## src/rtl/trap_ctrl_if.sv

```systemverilog
// trap_ctrl_if
//   Bundles the exception-report, flush/redirect and CSR-access signals that
//   pass between the pipeline and the machine-mode trap sequencer.
//   Modports:
//     master - pipeline side: drives exception reports, mtvec, flush_done,
//              redirect_ready and CSR accesses; observes flush/redirect/CSR read.
//     slave  - trap_ctrl side: the reverse direction of every signal.
//   Signals:
//     if_exc_valid/cause/pc/tval  ifetch exception report
//     ex_exc_valid/cause/pc/tval  exec exception report
//     mtvec                       current trap vector CSR
//     flush_done                  all pipeline stages drained
//     flush                       kill all in-flight instructions
//     redirect_valid/ready/pc     PC redirect handshake to ifetch
//     csr_addr/wen/wdata          CSR access from exec
//     csr_hit/csr_rdata           CSR decode and combinational read data
interface trap_ctrl_if #(
  parameter int XLEN    = 32,
  parameter int CAUSE_W = 5
);
  logic               if_exc_valid;
  logic [CAUSE_W-1:0] if_exc_cause;
  logic [XLEN-1:0]    if_exc_pc;
  logic [XLEN-1:0]    if_exc_tval;
  logic               ex_exc_valid;
  logic [CAUSE_W-1:0] ex_exc_cause;
  logic [XLEN-1:0]    ex_exc_pc;
  logic [XLEN-1:0]    ex_exc_tval;
  logic [XLEN-1:0]    mtvec;
  logic               flush_done;
  logic               redirect_ready;
  logic               flush;
  logic               redirect_valid;
  logic [XLEN-1:0]    redirect_pc;
  logic [11:0]        csr_addr;
  logic               csr_wen;
  logic [XLEN-1:0]    csr_wdata;
  logic               csr_hit;
  logic [XLEN-1:0]    csr_rdata;

  modport master (
    output if_exc_valid, if_exc_cause, if_exc_pc, if_exc_tval,
    output ex_exc_valid, ex_exc_cause, ex_exc_pc, ex_exc_tval,
    output mtvec, flush_done, redirect_ready,
    output csr_addr, csr_wen, csr_wdata,
    input  flush, redirect_valid, redirect_pc, csr_hit, csr_rdata
  );

  modport slave (
    input  if_exc_valid, if_exc_cause, if_exc_pc, if_exc_tval,
    input  ex_exc_valid, ex_exc_cause, ex_exc_pc, ex_exc_tval,
    input  mtvec, flush_done, redirect_ready,
    input  csr_addr, csr_wen, csr_wdata,
    output flush, redirect_valid, redirect_pc, csr_hit, csr_rdata
  );
endinterface

```

## src/rtl/trap_ctrl.sv

```systemverilog
// trap_ctrl
//   Machine-mode synchronous-exception sequencer. Captures an exception report
//   from exec (preferred) or ifetch into mepc/mcause/mtval, flushes the
//   pipeline, then issues one PC redirect to the mtvec base address.
//   Also serves reads/writes of mepc (0x341), mcause (0x342), mtval (0x343).
//   Ports:
//     clk  - core clock
//     rst  - asynchronous reset, active-high
//     bus  - trap_ctrl_if.slave: exception reports, flush/redirect handshake,
//            CSR access (see trap_ctrl_if for the signal list)
module trap_ctrl #(
  parameter int XLEN    = 32,
  parameter int CAUSE_W = 5
) (
  input  logic         clk,
  input  logic         rst,
  trap_ctrl_if.slave   bus
);

  localparam logic [XLEN-1:0] ALIGN_MASK = ~XLEN'(3);

  localparam logic [11:0] ADDR_MEPC   = 12'h341;
  localparam logic [11:0] ADDR_MCAUSE = 12'h342;
  localparam logic [11:0] ADDR_MTVAL  = 12'h343;

  typedef enum logic [1:0] {
    IDLE     = 2'd0,
    FLUSH    = 2'd1,
    REDIRECT = 2'd2
  } state_t;

  state_t          state;
  state_t          next_state;
  logic [XLEN-1:0] mepc;
  logic [XLEN-1:0] mcause;
  logic [XLEN-1:0] mtval;
  logic [XLEN-1:0] redirect_pc_q;
  logic            capture;
  logic            csr_write;

  // Reports only matter in IDLE; anything arriving in FLUSH/REDIRECT belongs
  // to an instruction that is being killed.
  assign capture   = (state == IDLE) && (bus.ex_exc_valid || bus.if_exc_valid);
  // A trap capture in the same cycle owns all three registers.
  assign csr_write = (state == IDLE) && bus.csr_wen && bus.csr_hit && !capture;

  always_ff @(posedge clk or posedge rst) begin
    if (rst) state <= IDLE;
    else     state <= next_state;
  end

  always_comb begin
    next_state = state;
    unique case (state)
      IDLE:     if (capture) next_state = FLUSH;
      FLUSH:    if (bus.flush_done) next_state = REDIRECT;
      REDIRECT: if (bus.redirect_ready) next_state = IDLE;
      default:  next_state = IDLE;
    endcase
  end

  always_comb begin
    bus.flush          = (state == FLUSH);
    bus.redirect_valid = (state == REDIRECT);
  end

  assign bus.redirect_pc = redirect_pc_q;

  // Exec is the older instruction, so its report wins a simultaneous capture.
  // The handler base ignores mtvec.MODE for exceptions, hence the masking.
  always_ff @(posedge clk or posedge rst) begin
    if (rst) begin
      mepc          <= '0;
      mcause        <= '0;
      mtval         <= '0;
      redirect_pc_q <= '0;
    end else if (capture) begin
      redirect_pc_q <= bus.mtvec & ALIGN_MASK;
      if (bus.ex_exc_valid) begin
        mepc   <= bus.ex_exc_pc & ALIGN_MASK;
        mcause <= XLEN'(bus.ex_exc_cause);
        mtval  <= bus.ex_exc_tval;
      end else begin
        mepc   <= bus.if_exc_pc & ALIGN_MASK;
        mcause <= XLEN'(bus.if_exc_cause);
        mtval  <= bus.if_exc_tval;
      end
    end else if (csr_write) begin
      case (bus.csr_addr)
        ADDR_MEPC:   mepc   <= bus.csr_wdata & ALIGN_MASK;
        ADDR_MCAUSE: mcause <= bus.csr_wdata;
        ADDR_MTVAL:  mtval  <= bus.csr_wdata;
        default:     ;
      endcase
    end
  end

  // Read data is the pre-edge register value, which gives CSRRW swap behaviour.
  always_comb begin
    bus.csr_hit   = 1'b0;
    bus.csr_rdata = '0;
    case (bus.csr_addr)
      ADDR_MEPC:   begin bus.csr_hit = 1'b1; bus.csr_rdata = mepc;   end
      ADDR_MCAUSE: begin bus.csr_hit = 1'b1; bus.csr_rdata = mcause; end
      ADDR_MTVAL:  begin bus.csr_hit = 1'b1; bus.csr_rdata = mtval;  end
      default:     ;
    endcase
  end

endmodule

```

## src/flat_wrapper.sv

```systemverilog
// flat-port wrapper written by rule: the top's interface ports become plain ports
module trap_ctrl_flat 
#(
  parameter int XLEN    = 32,
  parameter int CAUSE_W = 5
)
  (clk, rst, bus_if_exc_valid, bus_if_exc_cause, bus_if_exc_pc, bus_if_exc_tval, bus_ex_exc_valid, bus_ex_exc_cause, bus_ex_exc_pc, bus_ex_exc_tval, bus_mtvec, bus_flush_done, bus_redirect_ready, bus_csr_addr, bus_csr_wen, bus_csr_wdata, bus_flush, bus_redirect_valid, bus_redirect_pc, bus_csr_hit, bus_csr_rdata);
  trap_ctrl_if #(.XLEN(XLEN), .CAUSE_W(CAUSE_W)) bus_i ();
  input  logic clk;
  input  logic rst;
  input wire logic [$bits(bus_i.if_exc_valid)-1:0] bus_if_exc_valid;
  input wire logic [$bits(bus_i.if_exc_cause)-1:0] bus_if_exc_cause;
  input wire logic [$bits(bus_i.if_exc_pc)-1:0] bus_if_exc_pc;
  input wire logic [$bits(bus_i.if_exc_tval)-1:0] bus_if_exc_tval;
  input wire logic [$bits(bus_i.ex_exc_valid)-1:0] bus_ex_exc_valid;
  input wire logic [$bits(bus_i.ex_exc_cause)-1:0] bus_ex_exc_cause;
  input wire logic [$bits(bus_i.ex_exc_pc)-1:0] bus_ex_exc_pc;
  input wire logic [$bits(bus_i.ex_exc_tval)-1:0] bus_ex_exc_tval;
  input wire logic [$bits(bus_i.mtvec)-1:0] bus_mtvec;
  input wire logic [$bits(bus_i.flush_done)-1:0] bus_flush_done;
  input wire logic [$bits(bus_i.redirect_ready)-1:0] bus_redirect_ready;
  input wire logic [$bits(bus_i.csr_addr)-1:0] bus_csr_addr;
  input wire logic [$bits(bus_i.csr_wen)-1:0] bus_csr_wen;
  input wire logic [$bits(bus_i.csr_wdata)-1:0] bus_csr_wdata;
  output wire logic [$bits(bus_i.flush)-1:0] bus_flush;
  output wire logic [$bits(bus_i.redirect_valid)-1:0] bus_redirect_valid;
  output wire logic [$bits(bus_i.redirect_pc)-1:0] bus_redirect_pc;
  output wire logic [$bits(bus_i.csr_hit)-1:0] bus_csr_hit;
  output wire logic [$bits(bus_i.csr_rdata)-1:0] bus_csr_rdata;
  assign bus_i.if_exc_valid = bus_if_exc_valid;
  assign bus_i.if_exc_cause = bus_if_exc_cause;
  assign bus_i.if_exc_pc = bus_if_exc_pc;
  assign bus_i.if_exc_tval = bus_if_exc_tval;
  assign bus_i.ex_exc_valid = bus_ex_exc_valid;
  assign bus_i.ex_exc_cause = bus_ex_exc_cause;
  assign bus_i.ex_exc_pc = bus_ex_exc_pc;
  assign bus_i.ex_exc_tval = bus_ex_exc_tval;
  assign bus_i.mtvec = bus_mtvec;
  assign bus_i.flush_done = bus_flush_done;
  assign bus_i.redirect_ready = bus_redirect_ready;
  assign bus_i.csr_addr = bus_csr_addr;
  assign bus_i.csr_wen = bus_csr_wen;
  assign bus_i.csr_wdata = bus_csr_wdata;
  assign bus_flush = bus_i.flush;
  assign bus_redirect_valid = bus_i.redirect_valid;
  assign bus_redirect_pc = bus_i.redirect_pc;
  assign bus_csr_hit = bus_i.csr_hit;
  assign bus_csr_rdata = bus_i.csr_rdata;
  trap_ctrl #(.XLEN(XLEN), .CAUSE_W(CAUSE_W)) u_core (.clk(clk), .rst(rst), .bus(bus_i));
endmodule
```

## config.mk

```make
export PLATFORM = asap7
export DESIGN_NAME = trap_ctrl_flat
export DESIGN_NICKNAME = d
export VERILOG_FILES = /design/src/rtl/trap_ctrl_if.sv /design/src/rtl/trap_ctrl.sv /design/src/flat_wrapper.sv
export SDC_FILE = /design/constraint.sdc
export NUM_CORES = 1
export LEC_CHECK = 0
export ABC_AREA = 0
export BUFFER_PORTS_ARGS = -buffer_cell BUFx2_ASAP7_75t_R
export CAP_MARGIN = 20
export CORE_MARGIN = 3
export CORE_UTILIZATION = 45
export CORNER = BC
export DETAILED_ROUTE_END_ITERATION = 10
export GPL_TIMING_DRIVEN = 0
export PLACE_DENSITY = 0.76
export SYNTH_ARGS = -nofsm -noshare
export SYNTH_HDL_FRONTEND = slang
export SYNTH_SLANG_ARGS = --single-unit
```

## constraint.sdc

```tcl
# times in ps, capacitances in fF
create_clock -name clk -period 400 [get_ports clk]
set_input_delay 20 -clock clk [delete_from_list [all_inputs] [get_ports clk]]
set_output_delay 20 -clock clk [all_outputs]
set_load 2 [all_outputs]
```

# [After elaboration in Yosys (flattened, before gate mapping)]
# Index checks and enable logic that the tools add are counted.
[classes] eq_ne=8 n_reduce_logical=16 mux=18
[op_table] op="32-bit two-way mux" count=11
[op_table] op="32-bit one-hot mux with 3 select lines" count=1
[op_table] op="12-bit by 10-bit == test with 1-bit output, second input constant" count=3
[op_table] op="2-bit nonzero test" count=4
[op_table] op="2-bit two-way mux" count=3
[op_table] op="2-bit one-hot mux with 3 select lines" count=1
[op_table] op="2-bit AND reduction" count=3
[op_table] op="5-bit two-way mux" count=1
[op_table] op="1-bit logical AND" count=4
[op_table] op="2-bit != test, second input constant" count=2
[op_table] op="3-bit AND reduction" count=1
[op_table] op="3-bit OR reduction" count=1
[op_table] op="2-bit by 1-bit == test with 1-bit output, second input constant" count=1
[op_table] op="2-bit == test, second input constant" count=1
[op_table] op="2-bit logical NOT" count=1
[op_table] op="2-bit by 1-bit != test with 1-bit output, second input constant" count=1
[op_table] op="1-bit logical NOT" count=1
[op_table] op="1-bit logical OR" count=1
[op_table] op="1-bit two-way mux" count=1
[totals] in_bits=221 regBits=128 word_cells=47

# [Logic depth before layout (Yosys ltp)]
# Gate-level depths: netlist of the first run.
[logic_depth] depth_word=7 depth_mapped=7 ltp_nobuf=4

# [Worst setup path before layout of the first run]
# Ideal clock, no wire load.
[synth_timing] path_type="register to register" from="register u_core.state[1]" to="register u_core.mepc[27]" period_less_slack_ps=187.7 stages_incl_launch_ff=7 path_slack_ps=212.3 setup_ps=14.6 required_ps=385.4 arrival_time_ps=173.0 cell_sequence="DFFASRHQNx1 -> AND2x2 -> BUFx2 -> BUFx2 -> AND3x1 -> AO32x1 -> OA22x2"
[synth_via] elab_chain_len=6 elab_cells_between_ends=10
[synth_rtl] item="start: declaration" line="trap_ctrl.sv:32" rtl="state_t state;"
[synth_rtl] item="start signal: assignment" line="trap_ctrl.sv:49" rtl="else state <= next_state;"
[synth_rtl] item="2-bit logical NOT *" line="trap_ctrl.sv:43, trap_ctrl.sv:45"
[synth_rtl] item="1-bit logical AND (on tied branches)" line="trap_ctrl.sv:45, trap_ctrl.sv:43"
[synth_rtl] item="1-bit logical AND or 1-bit logical NOT (tied branches)" line="trap_ctrl.sv:45" rtl="assign csr_write = (state == IDLE) && bus.csr_wen && bus.csr_hit && !capture;"
[synth_rtl] item="1-bit logical AND" line="trap_ctrl.sv:45"
[synth_rtl] item="2-bit nonzero test (no source line)"
[synth_rtl] item="2-bit AND reduction (no source line)"
[synth_rtl] item="end signal: assignment" line="trap_ctrl.sv:80" rtl="mepc <= bus.ex_exc_pc & ALIGN_MASK;"
[synth_rtl] item="end signal: assignment" line="trap_ctrl.sv:84" rtl="mepc <= bus.if_exc_pc & ALIGN_MASK;"
[synth_rtl] item="end signal: assignment" line="trap_ctrl.sv:90" rtl="ADDR_MEPC: mepc <= bus.csr_wdata & ALIGN_MASK;"
[synth_rtl] item="end: declaration" line="trap_ctrl.sv:34" rtl="logic [XLEN-1:0] mepc;"
# Every way passes the cells marked *; elsewhere a longest branch is shown, timed or not.
# A chain may end at the register's enable or synchronous reset.

# [Worst setup path in the final report of the first run]
[layout_timing] from="register u_core.state[1]" to="register u_core.mepc[3]"
# The elaborated chain is that of the path after synthesis.

==> results of run 1 <==
==> per-stage QoR <==
stage	total power, mW	setup slack (ps)	util	hold slack, ps	instances
after floorplan	1.84	146	-	23.7	1038
final	2.82	168	0.699	0.768	1819
after global routing	2.90	162	0.699	-0.756	1819
after CTS	2.78	173	0.682	-20.0	1761
after detailed placement	2.09	189	0.580	28.5	1436
after global placement	2.08	58.2	0.577	36.6	1434
==> registers in the layout, summed over array words and instances (netlist names) <==
register / flops
u_core.mcause: 32
u_core.mtval: 32
u_core.bus.redirect_pc: 30
u_core.mepc: 30
u_core.state: 2
==> synthesized netlist by cell type <==
cell | count | area (sq um)
AO222x2 | 30 | 5.25
AO22x1 | 1 | 0.131
OR4x1 | 3 | 0.306
OR2x2 | 3 | 0.262
OA22x2 | 62 | 9.04
TIEHIx1 | 1 | 0.0437
NAND2x1 | 6 | 0.525
AO32x2 | 2 | 0.262
AND2x2 | 72 | 6.30
OA21x2 | 92 | 9.39
DFFASRHQNx1 | 126 | 47.8
AND2x4 | 1 | 0.146
AOI211x1 | 3 | 0.525
BUFx6f | 4 | 0.583
BUFx2 | 92 | 6.71
AO21x1 | 124 | 10.8
AO32x1 | 62 | 7.23
NOR2x1 | 4 | 0.350
OR5x1 | 1 | 0.117
AND4x2 | 1 | 0.117
BUFx3 | 7 | 0.612
AND3x1 | 34 | 2.97
AO221x1 | 2 | 0.292
TIELOx1 | 1 | 0.0437
NAND3x1 | 1 | 0.160
AND5x2 | 2 | 0.583
OA211x2 | 33 | 3.85
AND4x1 | 3 | 0.306
INVx1 | 139 | 6.08
==> cell families (layout without fill, tap and decap cells) <==
family	Yosys count	after routing
buf+inv	242	905
flops	126	126
compound gates	411	411
simple gates	131	131
other cells	2	128
==> metal layers <==
metal | part of all wire | up-vias | GRT usage | routed length (um)
M6 | 0 | 0 | 0 | 0
M5 | 0.070 | 0 | 0.0446 | 330
M2 | 0.29 | 6849 | 0.205 | 1370
M3 | 0.45 | 1458 | 0.203 | 2150
M7 | 0 | - | 0 | 0
M1 | - | 4718 | - | -
M4 | 0.19 | 218 | 0.0707 | 888
==> report_power, final <==
group / leakage [nW] / switching (mW) / internal, mW / total (mW)
registers: 14.8 / 0.0604 / 0.736 / 0.796
logic: 77.7 / 0.669 / 0.823 / 1.49
clock network: 4.76 / 0.221 / 0.314 / 0.535
total: 97.2 / 0.951 / 1.87 / 2.82
==> cell type report <==
type	count	area share
repair buffers	632	0.257
clock inverters	10	0.00514
flip-flops and latches	126	0.263
inverters	139	0.0337
multi-input cells	542	0.325
well taps	118	0.0190
tie cells	128	0.0308
clock buffers	21	0.0234
plain buffers	103	0.0435
==> worst register-to-register path, delay by kind of cell, from the launching register on <==
kind | cells | stage delay, ps
AOI/OAI and AO/OA | 1 | 22
DFF | 1 | 53
buffers and inverters | 3 | 78
and+or+nand+nor | 2 | 64
==> final timing paths <==
kind	start	endpoint	slack (ps)
worst min-delay path	bus_ex_exc_pc[21]	u_core.mepc[21]	0.8
worst max register to register	u_core.state[1]	u_core.mepc[3]	168
worst min register to register	u_core.mtval[6]	u_core.mtval[6]	60
max in group asynchronous	rst	u_core.mcause[5]	316
min in group asynchronous	rst	u_core.bus.redirect_pc[14]	8
worst max-delay path	u_core.state[1]	u_core.mepc[3]	168
==> results.tsv, run 1 <==
stage	metric	value	unit
global_routing	grtUsageTotal	0.106	
sta	worstMarginPinSlew	95.9	ps
pwr	peakVddDrop	8330	uV
global_routing	grt_max_degree	58	
cells_and_area	n_antenna_cell	0	
setup_path	end_kind	flop	
synthesis	synth-xor-area-share	0	
place	hpwl	3430	um
global_routing	grt_pass1_vias	11800	
sta	slew_headroom	0.700	
sta	period_share	0.580	
cts	htreeDepth	4	
setup_path	cpPeakStageDelay	53	ps
setup_path	cp.arrival	281	ps
synthesis	synth_compound_area_frac	0.388	
routing	wl_per_cell	2.61	um
routing	drtIter0Drc	268	
setup_path	crit_type	reg2reg	
setup_path	cp_cell_sequence	AND2x2 > NAND2x1 > BUFx2 > BUFx2 > OA22x2 > BUFx2	
synthesis	synth_comb_area_leader	compound AO/OA/AOI/OAI gates	
cts	cts_tree	built	
routing	firstDrtPassIters	4	
cells_and_area	mostFrequentLayoutCell	BUFx2	
die	die_y	22.4	um
min_path	whs_path_depth	4	
cells_and_area	layout_common_cells	722 x BUFx2, 138 x INVx1, 126 x DFFASRHQNx1, 126 x TIEHIx1, 124 x AO21x1	
sta	period_minus_slack	232	ps
cells_and_area	final_cell_area	182	sq um
cells_and_area	ff_latch_area	47.8	sq um
synthesis	synth.distinct_cells	29	
die	coreArea	260	sq um
sta	finalSetupTns	0	ps
flow_run	cap_violations	0	
setup_path	path_buf_inv	3	
sta	drv_slew	0	
cts	clkTransAtPathRegs	14	ps
synthesis	synth_seq_area_share	0.395	
pwr	cellLeakagePower	97.2	nW
cts	clk_latency	65	ps
routing	route.detailed.drc	0	
setup_path	critPathTopFamily	buffers and inverters	
place	port_buffers	278	
place	place_congestion	0.584	
place	dpl-instance-area	151	sq um
outcome	status	completed	
die	io_pins	288	
setup_path	cpMostUsedCell	BUFx2	
setup_path	start_kind	flop	
sta	setup_viol	0	
cells_and_area	nets	1910	
sta	hold_viol_final	0	
sta	fmax	4310	MHz
sta	rsz0062_at_grt	no	
cells_and_area	drive_above_1_share	0.626	
min_path	hold_path.class	in2reg	
synthesis	syn_inst	912	
cells_and_area	multi_input_area	59.0	sq um
cts	clockBufferDepth	2	
setup_path	path_depth	6	
synthesis	synth_simple_gate_area_frac	0.101	
setup_path	reg2regPathDepth	6	
setup_path	critical_path_required	449	ps
cells_and_area	area_delta_synth_final	50.3	%
synthesis	synthAdderAreaFrac	0	
routing	finalWirelength	4740	um
cts	root_buffer	BUFx4	
cts	cts_resized	0	
pwr	p_per_area	15600	nW/um^2
cts	postCtsSetupBuffers	0	
routing	ant_nets	0	
routing	num_vias	13200	
synthesis	syn_avg_cell_area	0.132	sq um
routing	vias_per_cell	7.28	
global_routing	grt_pass1_wl	6710	um
die	rows	59	
setup_path	cpMaxStageDelayCell	DFFASRHQNx1	
die	die_x	22.4	um
synthesis	synth-seq-cells	126	
cts	cts_buffers	17	
synthesis	yosys_warnings	1	
cells_and_area	fillers	1258	
synthesis	syn_area	121	sq um
sta	finClkSkew	5.09	ps
cts	clock_sink_count	126	
die	initial_utilization	0.465	
cts	hold_buffers	294	
die	die_area	501	sq um
setup_path	critical_path.max_fanout	10	
global_routing	grt_overflow	0	
(Power assumes the default switching activity.)
==> run 2, diff against run 1 <==
==> constraint.sdc (replaced) <==
# times in ps, capacitances in fF
create_clock -name clk -period 230 [get_ports clk]
set_input_delay 11.5 -clock clk [delete_from_list [all_inputs] [get_ports clk]]
set_output_delay 11.5 -clock clk [all_outputs]
set_load 2 [all_outputs]
==> run 2 against run 1 <==
  * Global-route usage about the same
  * Combinational power increased by 92%
  * Die area stayed put
  * Register-to-register slack worse by 160 ps
  * Clock power up 78%
  * Clock-buffer cell count up 1
  * Highest routed layer is now M6
  * Clock skew grew 1.9 ps
  * Power grew 84%
  * Cell count increased by 6.8%
  * Sequential share of layout area decreased by 1.3 points
  * Setup slack worse by 160 ps
  * Non-clock buffer count rose by 123
==> results.tsv, run 2 (synthesis results as in run 1) <==
stage	metric	value	unit
cells_and_area	stdcell_count	1943	
routing	wl_m2	1430	um
global_routing	grt_busiest_layer	M2	
place	hpwl	3450	um
pwr	p_per_area	27300	nW/um^2
sta	worstMarginPinSlew	94.3	ps
sta	setup_viol	0	
place	port_buffers	278	
setup_path	end_kind	flop	
place	place_congestion	0.579	
routing	dr_wl_m4	914	um
global_routing	grtUsageTotal	0.106	
global_routing	grt_util_m2	0.210	
sta	period_share	0.984	
routing	num_vias	13900	
global_routing	grt_max_degree	47	
setup_path	critical_path.max_fanout	10	
setup_path	critical_path_required	278	ps
setup_path	reg2regPathDepth	7	
sta	slew_headroom	0.705	
place	dpl_worst_slack	18.1	ps
die	coreArea	260	sq um
routing	vias_per_cell	7.13	
routing	wl_per_cell	2.59	um
sta	drv_slew	0	
setup_path	r2r_slack	4	ps
cells_and_area	top_regs	u_core.mcause (32), u_core.mtval (32)	
setup_path	r2r_start	u_core.state[0]	
min_path	hold_path.class	in2reg	
pwr	cellLeakagePower	104	nW
routing	m3_length	2370	um
cts	clk_latency	65	ps
sta	fmax	4420	MHz
cells_and_area	nets	2033	
setup_path	cp.arrival	275	ps
outcome	status	completed	
global_routing	grt_overflow	0	
setup_path	r2r-end	u_core.mtval[24]	
routing	drtIter0Drc	311	
sta	period_minus_slack	226	ps
min_path	whs_path_depth	5	
min_path	hold_start	bus_ex_exc_tval[23]	
sta	finalSetupTns	0	ps
global_routing	grt_pass1_wl	6750	um
global_routing	grtUsagem3	0.206	
global_routing	m4_usage	0.0632	
cells_and_area	mostFrequentLayoutCell	BUFx2	
cts	htreeDepth	4	
routing	ant_nets	0	
place	placed_cells	1436	
cts	cts_tree	built	
cts	clkTransAtPathRegs	12	ps
pwr	power.total	5.20	mW
cts	clockBufferDepth	2	
sta	rsz0062_at_grt	no	
min_path	worst_hold_path.endpoint	u_core.mtval[23]	
routing	finalWirelength	5030	um
routing	firstDrtPassIters	4	
die	rows	59	
cts	root_buffer	BUFx4	
cells_and_area	fillers	1176	
die	io_pins	288	
cells_and_area	post-route-util	0.735	
setup_path	crit_type	reg2reg	
cts	clock_sink_count	126	
sta	hold_viol_final	0	
die	die_area	501	sq um
cells_and_area	area_delta_synth_final	58.1	%
die	die_x	22.4	um
sta	fin_ws	3.69	ps
cells_and_area	layout_common_cells	841 x BUFx2, 138 x INVx1, 126 x DFFASRHQNx1, 126 x TIEHIx1, 124 x AO21x1	
cells_and_area	drive_above_1_share	0.652	
die	initial_utilization	0.465	
pwr	peakVddDrop	15900	uV
global_routing	grt_pass1_vias	11800	
flow_run	cap_violations	0	
routing	route.detailed.drc	0	
setup_path	start_kind	flop	
die	die_y	22.4	um
cells_and_area	n_antenna_cell	0	
sta	finClkSkew	6.94	ps
cts	cts_buffers	17	
[run 2: cell count changes in the layout (fill, tap and decap cells not counted), sizes merged]
| cell | delta |
|---|---|
| BUF | +124 |
| INV | -1 |
| CKINVDC | +1 |
[run 2: worst max path at each step]
| stage | to | slack (ps) | cells past startpoint | startpoint |
|---|---|---|---|---|
| after global placement | u_core.mepc[17] | 21 | 5 | u_core.state[1] |
| after CTS | u_core.mepc[18] | 3 | 6 | u_core.state[1] |
| after detailed placement | u_core.mepc[17] | 18 | 5 | u_core.state[1] |
| after global routing | u_core.mcause[3] | 3 | 8 | u_core.state[0] |
| after floorplan | u_core.mepc[27] | 42 | 6 | u_core.state[1] |
| final | u_core.mtval[24] | 4 | 7 | u_core.state[0] |
[run 2: stage by stage]
stage	area [sq um]	hold slack, ps
after floorplan	126	15.2
after global routing	191	0.817
after CTS	178	-27.2
final	191	1.94
after detailed placement	151	28.1
after global placement	150	28.0
[run 2: timing repair]
| item | CTS | global route |
|---|---|---|
| setup endpoints to repair | 0 | 55 |
| setup buffers | 0 | 2 |
| endpoints found under the hold margin | 171 | 73 |
| resized for setup | 0 | 3 |
| hold buffers | 296 | 177 |
[run 2: worst max-delay path, stage by stage, from the launching register on]
cell	delay, ps
DFFASRHQNx1	49
AND2x2	26
BUFx2	27
BUFx2	29
AND3x1	23
AO32x1	21
OA22x2	17
BUFx2	12
[run 2: layout make-up]
cell class,instances,area [sq um],share of cell area
multi-input combinational,542,59.0,0.309
timing repair buffer,755,55.6,0.291
sequential,126,47.8,0.250
buffer,103,7.93,0.0415
inverter,139,6.11,0.0320
tie,128,5.60,0.0293
clock buffer,22,4.42,0.0231
tap,118,3.44,0.0180
clock inverter,10,1.09,0.00573
[run 2: report_power, final]
group	leakage (nW)	internal, mW	switching [mW]
Combinational	84.2	1.62	1.25
Sequential	14.8	1.28	0.106
Clock	4.86	0.564	0.390
Total	104	3.46	1.74
[run 2: metal layers]
metal / up-vias / share of wire
M6: 0 / 0.0012
M7: - / 0
M1: 4965 / -
M3: 1507 / 0.47
M4: 186 / 0.18
M2: 7194 / 0.28
M5: 2 / 0.061
==> run 3, diff against run 2 <==
--- a/config.mk
+++ b/config.mk
@@ -14,6 +14,7 @@
 export DETAILED_ROUTE_END_ITERATION = 10
 export GPL_TIMING_DRIVEN = 0
 export PLACE_DENSITY = 0.76
+export RECOVER_POWER = 50
 export SYNTH_ARGS = -nofsm -noshare
 export SYNTH_HDL_FRONTEND = slang
 export SYNTH_SLANG_ARGS = --single-unit
==> run 3 against run 2 <==
  * Non-clock buffer count unchanged
  * Power is essentially flat
  * Combinational power is essentially flat
  * Routed wire length unchanged
  * Maximum frequency did not move
  * Critical path depth unchanged
  * Sequential power is essentially flat
  * Critical endpoint unchanged
  * Largest power group unchanged
==> results.tsv, run 3 (synthesis results as in run 1) <==
stage	metric	value	unit
outcome	status	completed	
sta	period_minus_slack	226	ps
cells_and_area	mostFrequentLayoutCell	BUFx2	
sta	rsz0062_at_grt	no	
cts	root_buffer	BUFx4	
sta	hold_viol_final	0	
cells_and_area	nets	2033	
die	initial_utilization	0.465	
sta	fmax	4420	MHz
global_routing	grt_max_degree	47	
die	die_x	22.4	um
setup_path	cp.arrival	275	ps
routing	firstDrtPassIters	4	
cts	cts_buffers	17	
sta	finClkSkew	6.94	ps
sta	period_share	0.984	
sta	fin_ws	3.69	ps
setup_path	start_kind	flop	
routing	wl_per_cell	2.59	um
setup_path	crit_type	reg2reg	
place	port_buffers	278	
place	hpwl	3450	um
setup_path	critical_path_required	278	ps
die	die_y	22.4	um
routing	vias_per_cell	7.13	
cts	clk_latency	65	ps
routing	drtIter0Drc	313	
sta	setup_viol	0	
routing	route.detailed.drc	0	
cells_and_area	fillers	1180	
min_path	hold_start	bus_ex_exc_tval[23]	
sta	worstMarginPinSlew	152	ps
die	io_pins	288	
cells_and_area	drive_above_1_share	0.652	
cells_and_area	layout_common_cells	842 x BUFx2, 139 x INVx1, 126 x DFFASRHQNx1, 126 x TIEHIx1, 124 x AO21x1	
sta	slew_headroom	0.524	
place	dpl_worst_slack	18.1	ps
pwr	cellLeakagePower	103	nW
cts	clkTransAtPathRegs	12	ps
sta	finalSetupTns	0	ps
cells_and_area	n_antenna_cell	0	
setup_path	end_kind	flop	
die	rows	59	
setup_path	cpPeakStageDelay	49	ps
global_routing	grt_overflow	0	
cells_and_area	ff_latch_area	47.8	sq um
global_routing	grt_pass1_wl	6750	um
cells_and_area	area_delta_synth_final	57.6	%
setup_path	critical_path.max_fanout	10	
setup_path	cpMaxStageDelayCell	DFFASRHQNx1	
flow_run	cap_violations	0	
routing	ant_nets	0	
setup_path	cp_cell_sequence	AND2x2 > BUFx2 > BUFx2 > AND3x1 > AO32x1 > OA22x2 > BUFx2	
setup_path	path_buf_inv	3	
die	die_area	501	sq um
sta	drv_slew	0	
setup_path	cpMostUsedCell	BUFx2	
global_routing	grt_pass1_vias	11800	
cts	clockBufferDepth	2	
die	coreArea	260	sq um
setup_path	r2r_start	u_core.state[0]	
setup_path	critPathTopFamily	buffers and inverters	
routing	finalWirelength	5030	um
cts	clock_sink_count	126	
cts	cts_tree	built	
routing	num_vias	13900	
cells_and_area	multi_input_area	59.0	sq um
cells_and_area	top_regs	u_core.mcause (32), u_core.mtval (32)	
pwr	peakVddDrop	15900	uV
global_routing	grtUsageTotal	0.106	
cts	htreeDepth	4	
min_path	hold_path.class	in2reg	
place	place_congestion	0.579	
pwr	p_per_area	27300	nW/um^2
setup_path	startpoint	u_core.state[0]	
[run 3: cell count changes in the layout (fill, tap and decap cells not counted)]
cell / change
BUFx2: +1
BUFx3: +1
INVx3: -1
BUFx16f: -2
INVx1: +1
[run 3: path summary, 6_finish.rpt]
kind | to | slack, ps | cells after the start
worst max-delay path | u_core.mtval[24] | 4 | 7
worst min-delay path | u_core.mtval[23] | 2 | 5
worst max register to register | u_core.mtval[24] | 4 | 7
worst min register to register | u_core.mepc[21] | 60 | 3
max in group asynchronous | u_core.mcause[3] | 24 | 8
min in group asynchronous | u_core.mcause[21] | 33 | 6
[run 3: routing by layer]
layer | track usage | wire length (um)
M2 | 0.210 | 1430
M5 | 0.0435 | 310
M3 | 0.206 | 2370
M6 | 0 | 6
M7 | 0 | 0
M4 | 0.0632 | 915
[run 3: worst register-to-register path, delay by kind of cell, from the launching register on]
kind / cells / stage delay (ps)
buf+inv: 3 / 71
simple gates: 2 / 51
flops: 1 / 49
compound gates: 2 / 39
[run 3: final cells by class]
type | count | share of cell area
clock inverters | 10 | 0.00574
plain buffers | 103 | 0.0417
inverters | 139 | 0.0319
flip-flops and latches | 126 | 0.251
multi-input cells | 542 | 0.310
clock buffers | 22 | 0.0232
tie cells | 128 | 0.0294
well taps | 118 | 0.0181
repair buffers | 755 | 0.289
[run 3: where the power goes]
part,switching [mW],internal [mW]
clock network,0.390,0.564
registers,0.106,1.28
logic,1.25,1.62
[run 3: per-stage QoR]
stage	total power, mW	instance area (sq um)	hold slack (ps)	instances	util
detailed placement	3.64	151	28.1	1436	0.580
finish	5.20	190	1.94	1943	0.733
CTS	4.93	178	-27.2	1764	0.684
floorplan	3.20	126	15.2	1038	-
global route	5.33	190	0.817	1943	0.733
global placement	3.61	150	28.0	1434	0.578
[run 3: repair_timing]
item | CTS | global route
endpoints found under the setup margin | 0 | 55
hold buffers | 296 | 177
endpoints found under the hold margin | 171 | 73
resized for setup | 0 | 3
setup buffers | 0 | 2
